`src/rtl/display_pkg.sv`:
```
// Shared types and helpers for the 7-segment scan sequencer.
package display_pkg;

    localparam int unsigned NUM_DIGITS = 4;
    localparam int unsigned SEL_W      = 2;
    localparam int unsigned PWM_W      = 4;

    typedef enum logic [1:0] {
        ST_IDLE  = 2'd0,
        ST_BLANK = 2'd1,
        ST_ON    = 2'd2
    } scan_state_t;

    // One-hot anode pattern for a digit index.
    function automatic logic [NUM_DIGITS-1:0] digit_onehot(input logic [SEL_W-1:0] sel);
        return NUM_DIGITS'(1) << sel;
    endfunction

endpackage

```
`src/rtl/slot_timer.sv`:
```
// Slot counter and PWM phase counter. The *_c flags are combinational and
// describe the upcoming cycle (post-edge counter values), so the parent can
// register its outputs in step with the counters; wrap_c describes the
// current cycle.
module slot_timer
    import display_pkg::*;
#(
    parameter int unsigned DIV   = 50000,
    parameter int unsigned BLANK = 500
) (
    input  logic             clk,
    input  logic             rst_n,
    input  logic             clr_i,
    output logic             wrap_c,
    output logic             slot_start_c,
    output logic             slot_end_c,
    output logic             in_blank_c,
    output logic [PWM_W-1:0] pwm_nxt_c
);

    localparam int unsigned CW = (DIV > 1) ? $clog2(DIV) : 1;

    logic [CW-1:0]    cnt_q, cnt_d;
    logic [PWM_W-1:0] pwm_q, pwm_d;

    // Next counter values: restart at slot end or on clear, else advance.
    always_comb begin
        wrap_c = (cnt_q == CW'(DIV - 1));
        cnt_d  = cnt_q + CW'(1);
        pwm_d  = pwm_q + PWM_W'(1);
        if (clr_i || wrap_c) begin
            cnt_d = '0;
            pwm_d = '0;
        end
        slot_start_c = (cnt_d == '0);
        slot_end_c   = (cnt_d == CW'(DIV - 1));
        in_blank_c   = (cnt_d < CW'(BLANK));
        pwm_nxt_c    = pwm_d;
    end

    // Counter registers.
    always_ff @(posedge clk or negedge rst_n) begin
        if (!rst_n) begin
            cnt_q <= '0;
            pwm_q <= '0;
        end else begin
            cnt_q <= cnt_d;
            pwm_q <= pwm_d;
        end
    end

endmodule

```
`src/rtl/scan_sequencer.sv`:
```
// Time-multiplexed 4-digit anode scanner with per-slot blanking, PWM
// brightness and per-digit masking. All outputs are registered.
module scan_sequencer
    import display_pkg::*;
#(
    parameter int unsigned DIV   = 50000,
    parameter int unsigned BLANK = 500
) (
    input  logic                  clk,
    input  logic                  rst_n,
    input  logic                  en,
    input  logic [PWM_W-1:0]      bright,
    input  logic [NUM_DIGITS-1:0] digit_en,
    output logic [SEL_W-1:0]      sel,
    output logic [NUM_DIGITS-1:0] an,
    output logic                  digit_strobe,
    output logic                  frame_done
);

    scan_state_t           state_q, state_d;
    logic [SEL_W-1:0]      sel_q, sel_d;
    logic [PWM_W-1:0]      bright_q, bright_d;
    logic [NUM_DIGITS-1:0] mask_q, mask_d;
    logic [NUM_DIGITS-1:0] an_q, an_d;
    logic                  strobe_q, strobe_d;
    logic                  frame_q, frame_d;

    logic                  clr;
    logic                  wrap, slot_start, slot_end, in_blank;
    logic [PWM_W-1:0]      pwm_nxt;

    // Counters are held at zero in IDLE and while disabled.
    assign clr = !en || (state_q == ST_IDLE);

    slot_timer #(
        .DIV   (DIV),
        .BLANK (BLANK)
    ) u_slot_timer (
        .clk          (clk),
        .rst_n        (rst_n),
        .clr_i        (clr),
        .wrap_c       (wrap),
        .slot_start_c (slot_start),
        .slot_end_c   (slot_end),
        .in_blank_c   (in_blank),
        .pwm_nxt_c    (pwm_nxt)
    );

    // Next state, digit select, slot sampling and output values.
    always_comb begin
        state_d  = state_q;
        sel_d    = sel_q;
        bright_d = bright_q;
        mask_d   = mask_q;
        an_d     = '0;
        strobe_d = 1'b0;
        frame_d  = 1'b0;

        if (!en) begin
            state_d = ST_IDLE;
            sel_d   = '0;
        end else begin
            if (state_q == ST_IDLE) begin
                sel_d = '0;
            end else if (wrap) begin
                sel_d = sel_q + SEL_W'(1);
            end
            state_d = in_blank ? ST_BLANK : ST_ON;
            if (slot_start) begin
                bright_d = bright;
                mask_d   = digit_en;
            end
            strobe_d = slot_start;
            frame_d  = slot_end && (sel_d == SEL_W'(NUM_DIGITS - 1));
            // ON never coincides with slot start, so the held samples are current.
            if ((state_d == ST_ON) && mask_q[sel_d] && (pwm_nxt <= bright_q)) begin
                an_d = digit_onehot(sel_d);
            end
        end
    end

    // State, sampling and output registers.
    always_ff @(posedge clk or negedge rst_n) begin
        if (!rst_n) begin
            state_q  <= ST_IDLE;
            sel_q    <= '0;
            bright_q <= '0;
            mask_q   <= '0;
            an_q     <= '0;
            strobe_q <= 1'b0;
            frame_q  <= 1'b0;
        end else begin
            state_q  <= state_d;
            sel_q    <= sel_d;
            bright_q <= bright_d;
            mask_q   <= mask_d;
            an_q     <= an_d;
            strobe_q <= strobe_d;
            frame_q  <= frame_d;
        end
    end

    assign sel          = sel_q;
    assign an           = an_q;
    assign digit_strobe = strobe_q;
    assign frame_done   = frame_q;

endmodule

```
`config.mk`:
```
export PLATFORM = asap7
export DESIGN_NAME = scan_sequencer
export DESIGN_NICKNAME = d
export VERILOG_FILES = /design/src/rtl/display_pkg.sv /design/src/rtl/slot_timer.sv /design/src/rtl/scan_sequencer.sv
export SDC_FILE = /design/constraint.sdc
export NUM_CORES = 1
export LEC_CHECK = 0
export ABC_AREA = 1
export BUFFER_PORTS_ARGS = -buffer_cell BUFx4_ASAP7_75t_R
export CAP_MARGIN = 15
export CORE_ASPECT_RATIO = 0.6
export CORE_MARGIN = 1
export CORE_UTILIZATION = 25
export CORNER = TC
export DETAILED_ROUTE_END_ITERATION = 10
export SYNTH_ARGS = -nofsm -noshare
export SYNTH_HDL_FRONTEND = slang
export SYNTH_HIERARCHICAL = 1
export SYNTH_MINIMUM_KEEP_SIZE = 0
export SYNTH_SLANG_ARGS = --single-unit
```
`constraint.sdc`:
```
# times in ps, capacitances in fF
create_clock -name clk -period 1000 [get_ports clk]
set_clock_uncertainty 20 [all_clocks]
set_input_delay 0 -clock clk [delete_from_list [all_inputs] [get_ports clk]]
set_output_delay 0 -clock clk [all_outputs]
set_load 0.5 [all_outputs]
```
# Word level (Yosys, flattened, before mapping)
# Cells that the tools add are included.
[totals] regBits=38 latchBits=0 ram_bits=0 mem_bits_ro=0 input_bits=11 output_inout_bits=8 elab_cells=43 mem_count=0
[classes] addsub=3 multipliers=0 div=0 magnitude_cmp=3 n_eq_ne=4 shifts=1 muxes=14 n_bitwise=0 reduce_logical=9
[op_table] op="$eq A16 B16 Y1 const B" n=2
[op_table] op="$add A16 B1 Y16 const B" n=1
[op_table] op="$logic_not A16 Y1" n=1
[op_table] op="$lt A16 B9 Y1 const B" n=1
[op_table] op="$mux W16" n=1
[op_table] op="$mux W2" n=6
[op_table] op="$mux W4" n=3
[op_table] op="$add A4 B1 Y4 const B" n=1
[op_table] op="$eq A2 B2 Y1 const B" n=2
[op_table] op="$le A4 B4 Y1" n=1
[op_table] op="$shl A1 B2 Y4 const A" n=1
[op_table] op="$logic_and A1 B1 Y1" n=3
[op_table] op="$lt A2 B3 Y1 const B" n=1
[op_table] op="$mux W1" n=3
[op_table] op="$add A2 B1 Y2 const B" n=1
[op_table] op="$bmux W1 S2" n=1
[op_table] op="$logic_not A2 Y1" n=1
[op_table] op="$logic_or A1 B1 Y1" n=2
[op_table] op="$reduce_and A2 Y1" n=1
[op_table] op="$logic_not A1 Y1" n=1

# Longest topological paths before layout
# Gate-level depths: netlist of the first run.
[depth] ltp_word=11 depth_mapped=14 mapped_depth_nobuf=13

# Hierarchy
# The synthesis of the first run kept the hierarchy.
[by_module_without_submodules] module="slot_timer" n_inst=1 cells_each=188 area_per_inst_um2=24.334 seq_area_each_um2=7.582
[by_module_without_submodules] module="scan_sequencer" n_inst=1 cells_each=91 area_per_inst_um2=14.099 seq_area_each_um2=6.823

# Least setup slack after synthesis of the first run
# OpenSTA, ideal clock, no wires.
[synth_timing] path_kind="register to register" from="register u_slot_timer.cnt_q[8]" to="register an_q[0], in the netlist an[0]" setup_time_ps=24.6 arrival_time_ps=360.6 required_ps=955.4 path_slack_ps=594.8 stages_incl_launch_ff=13 path_buffers=1 period_less_slack_ps=405.2 path_cell_list="DFFASRHQNx1 > NOR2x2 > INVx1 > NOR2x1 > NAND2x1 > OAI21x1 > BUFx3 > NOR2x1 > AOI22x1 > OAI21x1 > AOI21x1 > OAI21x1 > NOR2x1"
[synth_rtl] item="start: declaration" line="slot_timer.sv:23" text="logic [CW-1:0] cnt_q, cnt_d;"
[synth_rtl] item="start signal: assignment" line="slot_timer.sv:47" text="cnt_q <= cnt_d;"
[synth_rtl] item="$eq A16 B16 Y1" line="slot_timer.sv:28" text="wrap_c = (cnt_q == CW'(DIV - 1));"
[synth_rtl] item="$logic_or A1 B1 Y1" line="slot_timer.sv:31" text="if (clr_i || wrap_c) begin"
[synth_rtl] item="$mux W4" line="slot_timer.sv:31"
[synth_rtl] item="via pwm_nxt[3]" line="scan_sequencer.sv:30" text="logic [PWM_W-1:0] pwm_nxt;"
[synth_rtl] item="$le A4 B4 Y1" line="scan_sequencer.sv:76" text="if ((state_d == ST_ON) && mask_q[sel_d] && (pwm_nxt <= bright_q)) begin"
[synth_rtl] item="$logic_and A1 B1 Y1" line="scan_sequencer.sv:76"
[synth_rtl] item="$mux W4" line="scan_sequencer.sv:76"
[synth_rtl] item="$mux W4" line="scan_sequencer.sv:59" text="if (!en) begin"
[synth_rtl] item="via an_d[0]" line="scan_sequencer.sv:24" text="logic [NUM_DIGITS-1:0] an_q, an_d;"
[synth_rtl] item="end signal: assignment" line="scan_sequencer.sv:97" text="an_q <= an_d;"
[synth_rtl] item="end: declaration" line="scan_sequencer.sv:24"
# The timed path passes the listed nets, and every way through them passes these cells. The select of a mux whose other input is x is not followed.
# A chain may end at the register's enable or synchronous reset.

# Final worst setup path of the first run
[layout_timing] from="register u_slot_timer.cnt_q[8]" to="register an_q[1], in the netlist an[1]"
# Same word-level chain as after synthesis.

==> out/results.ini, run 1 <==
[outcome]
outcome=finished, final reports clean

[layout]
multiInputGateArea_um2=21.0
final_nets=381
layout-drive-gt1-share_pct=29.5
final-seq-area_um2=14.4
final_common_cell=NOR2x1
n_antenna_cell=0
final_cell_mix=NOR2x1 (50), BUFx2 (39), DFFASRHQNx1 (38), TIEHIx1 (38), NAND2x1 (36)
postLayoutCellArea_um2=46.4
utilization_pct=30.8
area_growth_pct=20.7
fillers=688

[grt]
grt_pass1_wl_um=1190
grt_max_degree=39
gr-usage-m3_pct=6.98
grt.m4_usage_pct=1.66
grt_pass1_vias=2342
use_m2_pct=12.6
grtUsageTotal_pct=4.52
busiest_layer=M2
grt.overflow.total=0

[cts]
clock-sinks=38
clockBufferDepth=2
root_buffer=BUFx4
cts_tree=built
cts_buffers=5
post-cts-setup-buffers=0
cts_resized=0
worstSkewPairLatency_ps=58
cts_max_level=2
clk_pin_slew_worst_paths_ps=23

[place]
port_buffers=18
dpl.hpwl_um=554
globalplace.congestion=0.570
place_area_um2=42.8

[drt]
post-route-drc-count=0
drt_iter0_drc=67
vias_per_cell=5.89
wl_per_cell_um=1.68
drtPass1Iterations=2
vias=2590
drt-total-wl_um=738
ant_nets=0

[setup_path]
critical-path-max-stage-delay_ps=103
crit_required_ps=1019
reg2reg_to=an[1]
worst_ep_arrival_time_ps=480
critPathTopFamily=compound AO/OA/AOI/OAI gates
crit_path_cell_trace=NOR2x2, INVx1, NOR2x1, NAND2x1, OAI21x1, NOR2x1, AOI22x1, OAI21x1, AOI21x1, OAI21x1, NOR2x1
r2r_slack_ps=538
crit_fanout=18
path_buf_inv=1
critPathKind=register to register
timing.rr.start=u_slot_timer/cnt_q[8]
r2r.worst_path.cells=11
critPathSlowestCell=OAI21x1
crit_path_end_kind=register
cp-start-kind=register

[timing]
tightest_slew_ps=232
timing.fmax_mhz=2170
tns_ps=0
whs_ps=0.707
timing.final.crit_share_pct=46.2
final_max_slew_viol_count=0
finalHoldViolCount=0
finalSetupViolations=0
period_needed_ps=462
relSlewSlack_pct=27.6
rsz0062_at_grt=false

[floorplanning]
core-area_um2=151
start_util_pct=25.5
die_h_um=11.6
pin_count=19
die_area_um2=209
rows=35
die_w_um=18.0

[hold_path]
hp-class=input pin to async pin

[power_and_ir_drop]
p_per_area_mw_per_mm2=1540
ir_worst_vdd_mv=0.560
leakagePower_nw=32.5

[yosys]
ys_ff_latch=38
synth-main-ff-cell=DFFASRHQNx1
syn_area_per_cell_um2=0.138
yosys_warnings=33
netlist.area_leader.share_pct=37.5
synth-async-reset-ratio_pct=100
yosysSeqAreaShare_pct=37.5
synth_area_leaders=DFFASRHQNx1 (37%), NOR2x1 (11%), NAND2x1 (8.2%), XOR2x2 (5.4%), AOI21x1 (4.2%)
synth.cell_area_um2=38.4
syn_inst=279
yosysTopAreaCell=DFFASRHQNx1
ys_types=31

[run]
max-cap-violations=0

## sequential cells by signal, summed over array words and instances (netlist names)
register	cells
state_q	2
an	4
sel	2
frame_done	1
u_slot_timer/pwm_q	4
u_slot_timer/cnt_q	16
bright_q	4
digit_strobe	1
mask_q	4
## layer usage
metal | up-vias | wire length (um)
M1 | 999 | -
M2 | 1457 | 367
M3 | 119 | 299
M4 | 15 | 57
M5 | 0 | 13
M6 | 0 | 0
M7 | - | 0
## worst max-delay path by stage
stage,startpoint,to,slack (ps),depth (start not counted)
3_3_place_gp,u_slot_timer/cnt_q[8],an[1],552,11
2_1_floorplan,u_slot_timer/cnt_q[8],an[0],595,12
6_report,u_slot_timer/cnt_q[8],an[1],538,11
3_5_place_dp,u_slot_timer/cnt_q[8],an[2],537,11
4_1_cts,u_slot_timer/cnt_q[8],an[1],542,11
5_1_grt,u_slot_timer/cnt_q[8],an[2],520,11
## per-stage QoR
stage                     cells   power, W  setup slack [ps]
after CTS                   440  0.0000718               542
after detailed placement    394  0.0000407               537
after global placement      394  0.0000406               552
after floorplan             315  0.0000381               595
final                       440  0.0000715               538
after global routing        440  0.0000742               520
## repair_timing
action                                  CTS  global route
endpoints found under the hold margin    56             0
endpoints found under the setup margin    0             0
hold buffers                             39             0
## layout make-up
cell class                      count  area share [%]
Clock buffer                        6            1.48
Clock inverter                      1           0.157
Inverter                           38            3.96
Multi-Input combinational cell    192            45.3
Sequential cell                    38            31.0
Tap cell                           70            4.40
Tie cell                           38            3.58
Timing Repair Buffer               57            10.1
## power by group
part,internal (W),switching (W),total [W]
clock network,0.0000128,0.0000156,0.0000285
logic,0.00000578,0.00000652,0.0000123
registers,0.0000291,0.00000155,0.0000307
total,0.0000478,0.0000237,0.0000715
## tightest hold or removal path: cells and delay by family
kind | cells | cell delay, ps
buf+inv | 4 | 120
## cell families after synthesis
logic type / after synthesis / share of synthesized area, %
AO/OA/AOI/OAI: 40 / 11.6
XOR/XNOR: 15 / 6.30
buffers and inverters: 47 / 7.63
flip-flops: 38 / 37.5
other: 2 / 0.228
AND/OR/NAND/NOR: 137 / 36.8
## Yosys cell counts, types with 2 or more instances
library cell / number
NAND2x2: 2
AOI22x1: 2
NOR2x1: 50
XOR2x2: 13
NAND3x1: 9
AOI21x1: 14
AND2x2: 13
DFFASRHQNx1: 38
NOR3x1: 8
AND2x4: 2
TIEHIx1: 2
INVx3: 2
NOR2x2: 7
NAND2x1: 36
BUFx3: 2
AND4x1: 2
OAI21x1: 13
AND3x1: 4
INVx1: 34
BUFx6f: 3
BUFx2: 3
OR2x2: 2
AO21x1: 10
Power figures use the tool's default switching activity.
==> inputs of run 2 (changes only) <==
--- a/config.mk
+++ b/config.mk
@@ -5,7 +5,7 @@
 export SDC_FILE = /design/constraint.sdc
 export NUM_CORES = 1
 export LEC_CHECK = 0
-export ABC_AREA = 1
+export ABC_AREA = 0
 export BUFFER_PORTS_ARGS = -buffer_cell BUFx4_ASAP7_75t_R
 export CAP_MARGIN = 15
 export CORE_ASPECT_RATIO = 0.6
==> constraint.sdc (replaced) <==
# times in ps, capacitances in fF
create_clock -name clk -period 390 [get_ports clk]
set_clock_uncertainty 20 [all_clocks]
set_input_delay 0 -clock clk [delete_from_list [all_inputs] [get_ports clk]]
set_output_delay 0 -clock clk [all_outputs]
set_load 0.5 [all_outputs]
==> run 2 against run 1 <==
The run now ends with setup timing unresolved. Non-clock buffer count rose by 29. Global-route usage barely moved. Critical path type unchanged. Combinational power rose by 140%. Power rose to 2.7 times the previous value. Area after synthesis fell by 21%. Via count fell by 11%. Clock power rose to 3.0 times the previous value. Final cell count fell by 12%. Largest power group is now the clock network. Utilization rose by 4.4 points. Register-to-register slack got worse by 540 ps.
==> out/results.ini, run 2 <==
[setup_path]
critPathSlowestCell=DFFASRHQNx1
crit_required_ps=410
crit_path_end_kind=register
crit_path_cell_trace=OR4x1, OR4x2, OR4x1, XNOR2x2, OAI21x1, AND4x2, OR4x1, AO21x1, NOR2x2
reg2reg_to=an[2]
r2r_slack_ps=-5
cp-start-kind=register
cp_common_cell=OR4x1
crit_fanout=5
r2r.worst_path.cells=9
critPathKind=register to register
critical-path-max-stage-delay_ps=63
worst_ep_arrival_time_ps=415
timing.rr.start=u_slot_timer/cnt_q[3]

[layout]
final_nets=335
final_cell_mix=DFFASRHQNx1 (38), TIEHIx1 (38), BUFx2 (37)
n_antenna_cell=0
regMostFlops=u_slot_timer/cnt_q
largest_reg_flops=16
area_growth_pct=37.6
layout-drive-gt1-share_pct=45.5
utilization_pct=35.2

[timing]
tightest_slew_ps=173
finalSetupViolations=2
relSlewSlack_pct=45.8
period_needed_ps=395
finalHoldViolCount=0
fin_ws_ps=-4.50
final_max_slew_viol_count=0
timing.fmax_mhz=2530
rsz0062_at_grt=true
timing.final.crit_share_pct=101

[cts]
clock-sinks=38
root_buffer=BUFx4
cts_buffers=5
clk_pin_slew_worst_paths_ps=25
worstSkewPairLatency_ps=58
cts_tree=built
cts_max_level=2
clockBufferDepth=2

[place]
dp_slack_ps=-7.99
globalplace.congestion=0.525
dpl.hpwl_um=443
port_buffers=18

[drt]
wl_per_cell_um=1.56
drt-total-wl_um=602
drt_iter0_drc=87
vias=2296
post-route-drc-count=0
drtPass1Iterations=4
vias_per_cell=5.93
ant_nets=0

[grt]
grt.overflow.total=0
grt_pass1_wl_um=983
grt_pass1_vias=2130
grtUsageTotal_pct=4.50
grt_max_degree=39

[yosys]
synth.most_common_cell=DFFASRHQNx1
yosys-top-cells-count=DFFASRHQNx1 (38), INVx1 (21), NAND2x1 (20)
syn_inst=201
yosys_warnings=33
synth-main-ff-cell=DFFASRHQNx1
ys_types=38
yosysSeqAreaShare_pct=47.4
synth_area_leaders=DFFASRHQNx1 (47%), NAND2x1 (5.8%), OR3x1 (4.0%), AND2x2 (3.5%), AND3x1 (3.2%)
netlist.area_leader.share_pct=47.4
yosysTopAreaCell=DFFASRHQNx1
synth.cell_area_um2=30.4
syn_area_per_cell_um2=0.151
ys_ff_latch=38
synth-async-reset-ratio_pct=100

[floorplanning]
die_area_um2=171
die_w_um=16.2
core-area_um2=119
die_h_um=10.5
pin_count=19
start_util_pct=25.6
rows=31

[run]
max-cap-violations=0

[power_and_ir_drop]
leakagePower_nw=34.8
ir_worst_vdd_mv=1.16
p_per_area_mw_per_mm2=4620

[outcome]
outcome=complete, but fails checks
violations=setup timing

[hold_path]
holdPathStages=5
min_from=digit_en[3]
hp-class=input pin to register
hold_path_end=mask_q[3]

[run 2: cell types whose count changed after synthesis, sizes merged, moves of 4 or more]
cell / change
AND3: +8
AO21: -4
AOI21: -14
INV: -15
NAND2: -16
NAND3: -9
NOR2: -47
NOR3: -7
OA21: +8
OAI21: -6
OR3: +14
OR4: +8
XOR2: -8
[run 2: logic make-up (layout without fill, tap and decap cells)]
group | after synthesis | after routing | share of synthesized area, %
and+or+nand+nor | 91 | 91 | 29.1
DFF | 38 | 38 | 47.4
buffers and inverters | 29 | 117 | 5.18
AOI/OAI and AO/OA | 28 | 28 | 11.4
xor gates and xnor gates | 10 | 10 | 5.37
adders and majority gates | 3 | 3 | 1.29
other | 2 | 38 | 0.288
[run 2: area by class of cell]
type / instances / area, um2
clock buffer: 7 / 0.889
clock inverter: 1 / 0.0875
fill: 550 / 77.0
inverter: 23 / 1.05
multi-input combinational: 132 / 14.7
sequential: 38 / 14.4
tap: 62 / 1.81
tie: 38 / 1.66
timing repair buffer: 86 / 7.28
[run 2: repair_timing]
action,in CTS,in global routing
hold buffers,35,2
resized for setup,1,2
endpoints found under the setup margin,4,7
hold endpoints to repair,58,2
pin swaps,9,2
setup buffers,1,0
[run 2: metal layers]
| metal | share of wire [%] | global-route usage, % | wire (um) |
|---|---|---|---|
| M7 | 0 | 0 | 0 |
| M6 | 0 | 0 | 0 |
| M5 | 1.7 | 0.664 | 10 |
| M4 | 8.8 | 2.06 | 53 |
| M3 | 42 | 7.86 | 251 |
| M2 | 48 | 11.4 | 286 |
[run 2: worst max-delay path: cells and delay by family, from the launching register on]
kind / cells / cell delay (ps)
simple gates: 6 / 217
flops: 1 / 63
compound gates: 2 / 39
xor+xnor: 1 / 37
[run 2: worst max-delay path by stage]
| stage | startpoint | endpoint |
|---|---|---|
| detailed placement | u_slot_timer/cnt_q[2] | an[2] |
| global placement | u_slot_timer/cnt_q[2] | an[2] |
| CTS | u_slot_timer/cnt_q[2] | an[2] |
| global route | u_slot_timer/cnt_q[0] | an[2] |
| floorplan | u_slot_timer/cnt_q[0] | an[3] |
| finish | u_slot_timer/cnt_q[3] | an[2] |
[run 2: report_power, final]
group / switching, W / total, W / leakage [nW] / internal (W)
logic: 0.0000145 / 0.0000297 / 27.7 / 0.0000151
clock network: 0.0000409 / 0.0000846 / 1.24 / 0.0000437
registers: 0.00000299 / 0.0000792 / 5.80 / 0.0000762
total: 0.0000584 / 0.000193 / 34.8 / 0.000135
[run 2: through the flow]
step                instance area [um2]  instances  total power (W)  hold WS (ps)  TNS (ps)
floorplan                          32.3        237        0.0000978         -41.2      -196
global placement                   37.9        341         0.000105          1.66     -5.81
detailed placement                 37.9        341         0.000105          1.64     -10.7
CTS                                41.7        385         0.000194         0.274     -9.81
global route                       41.8        387         0.000201         0.465     -53.7
finish                             41.8        387         0.000193          1.60     -5.10
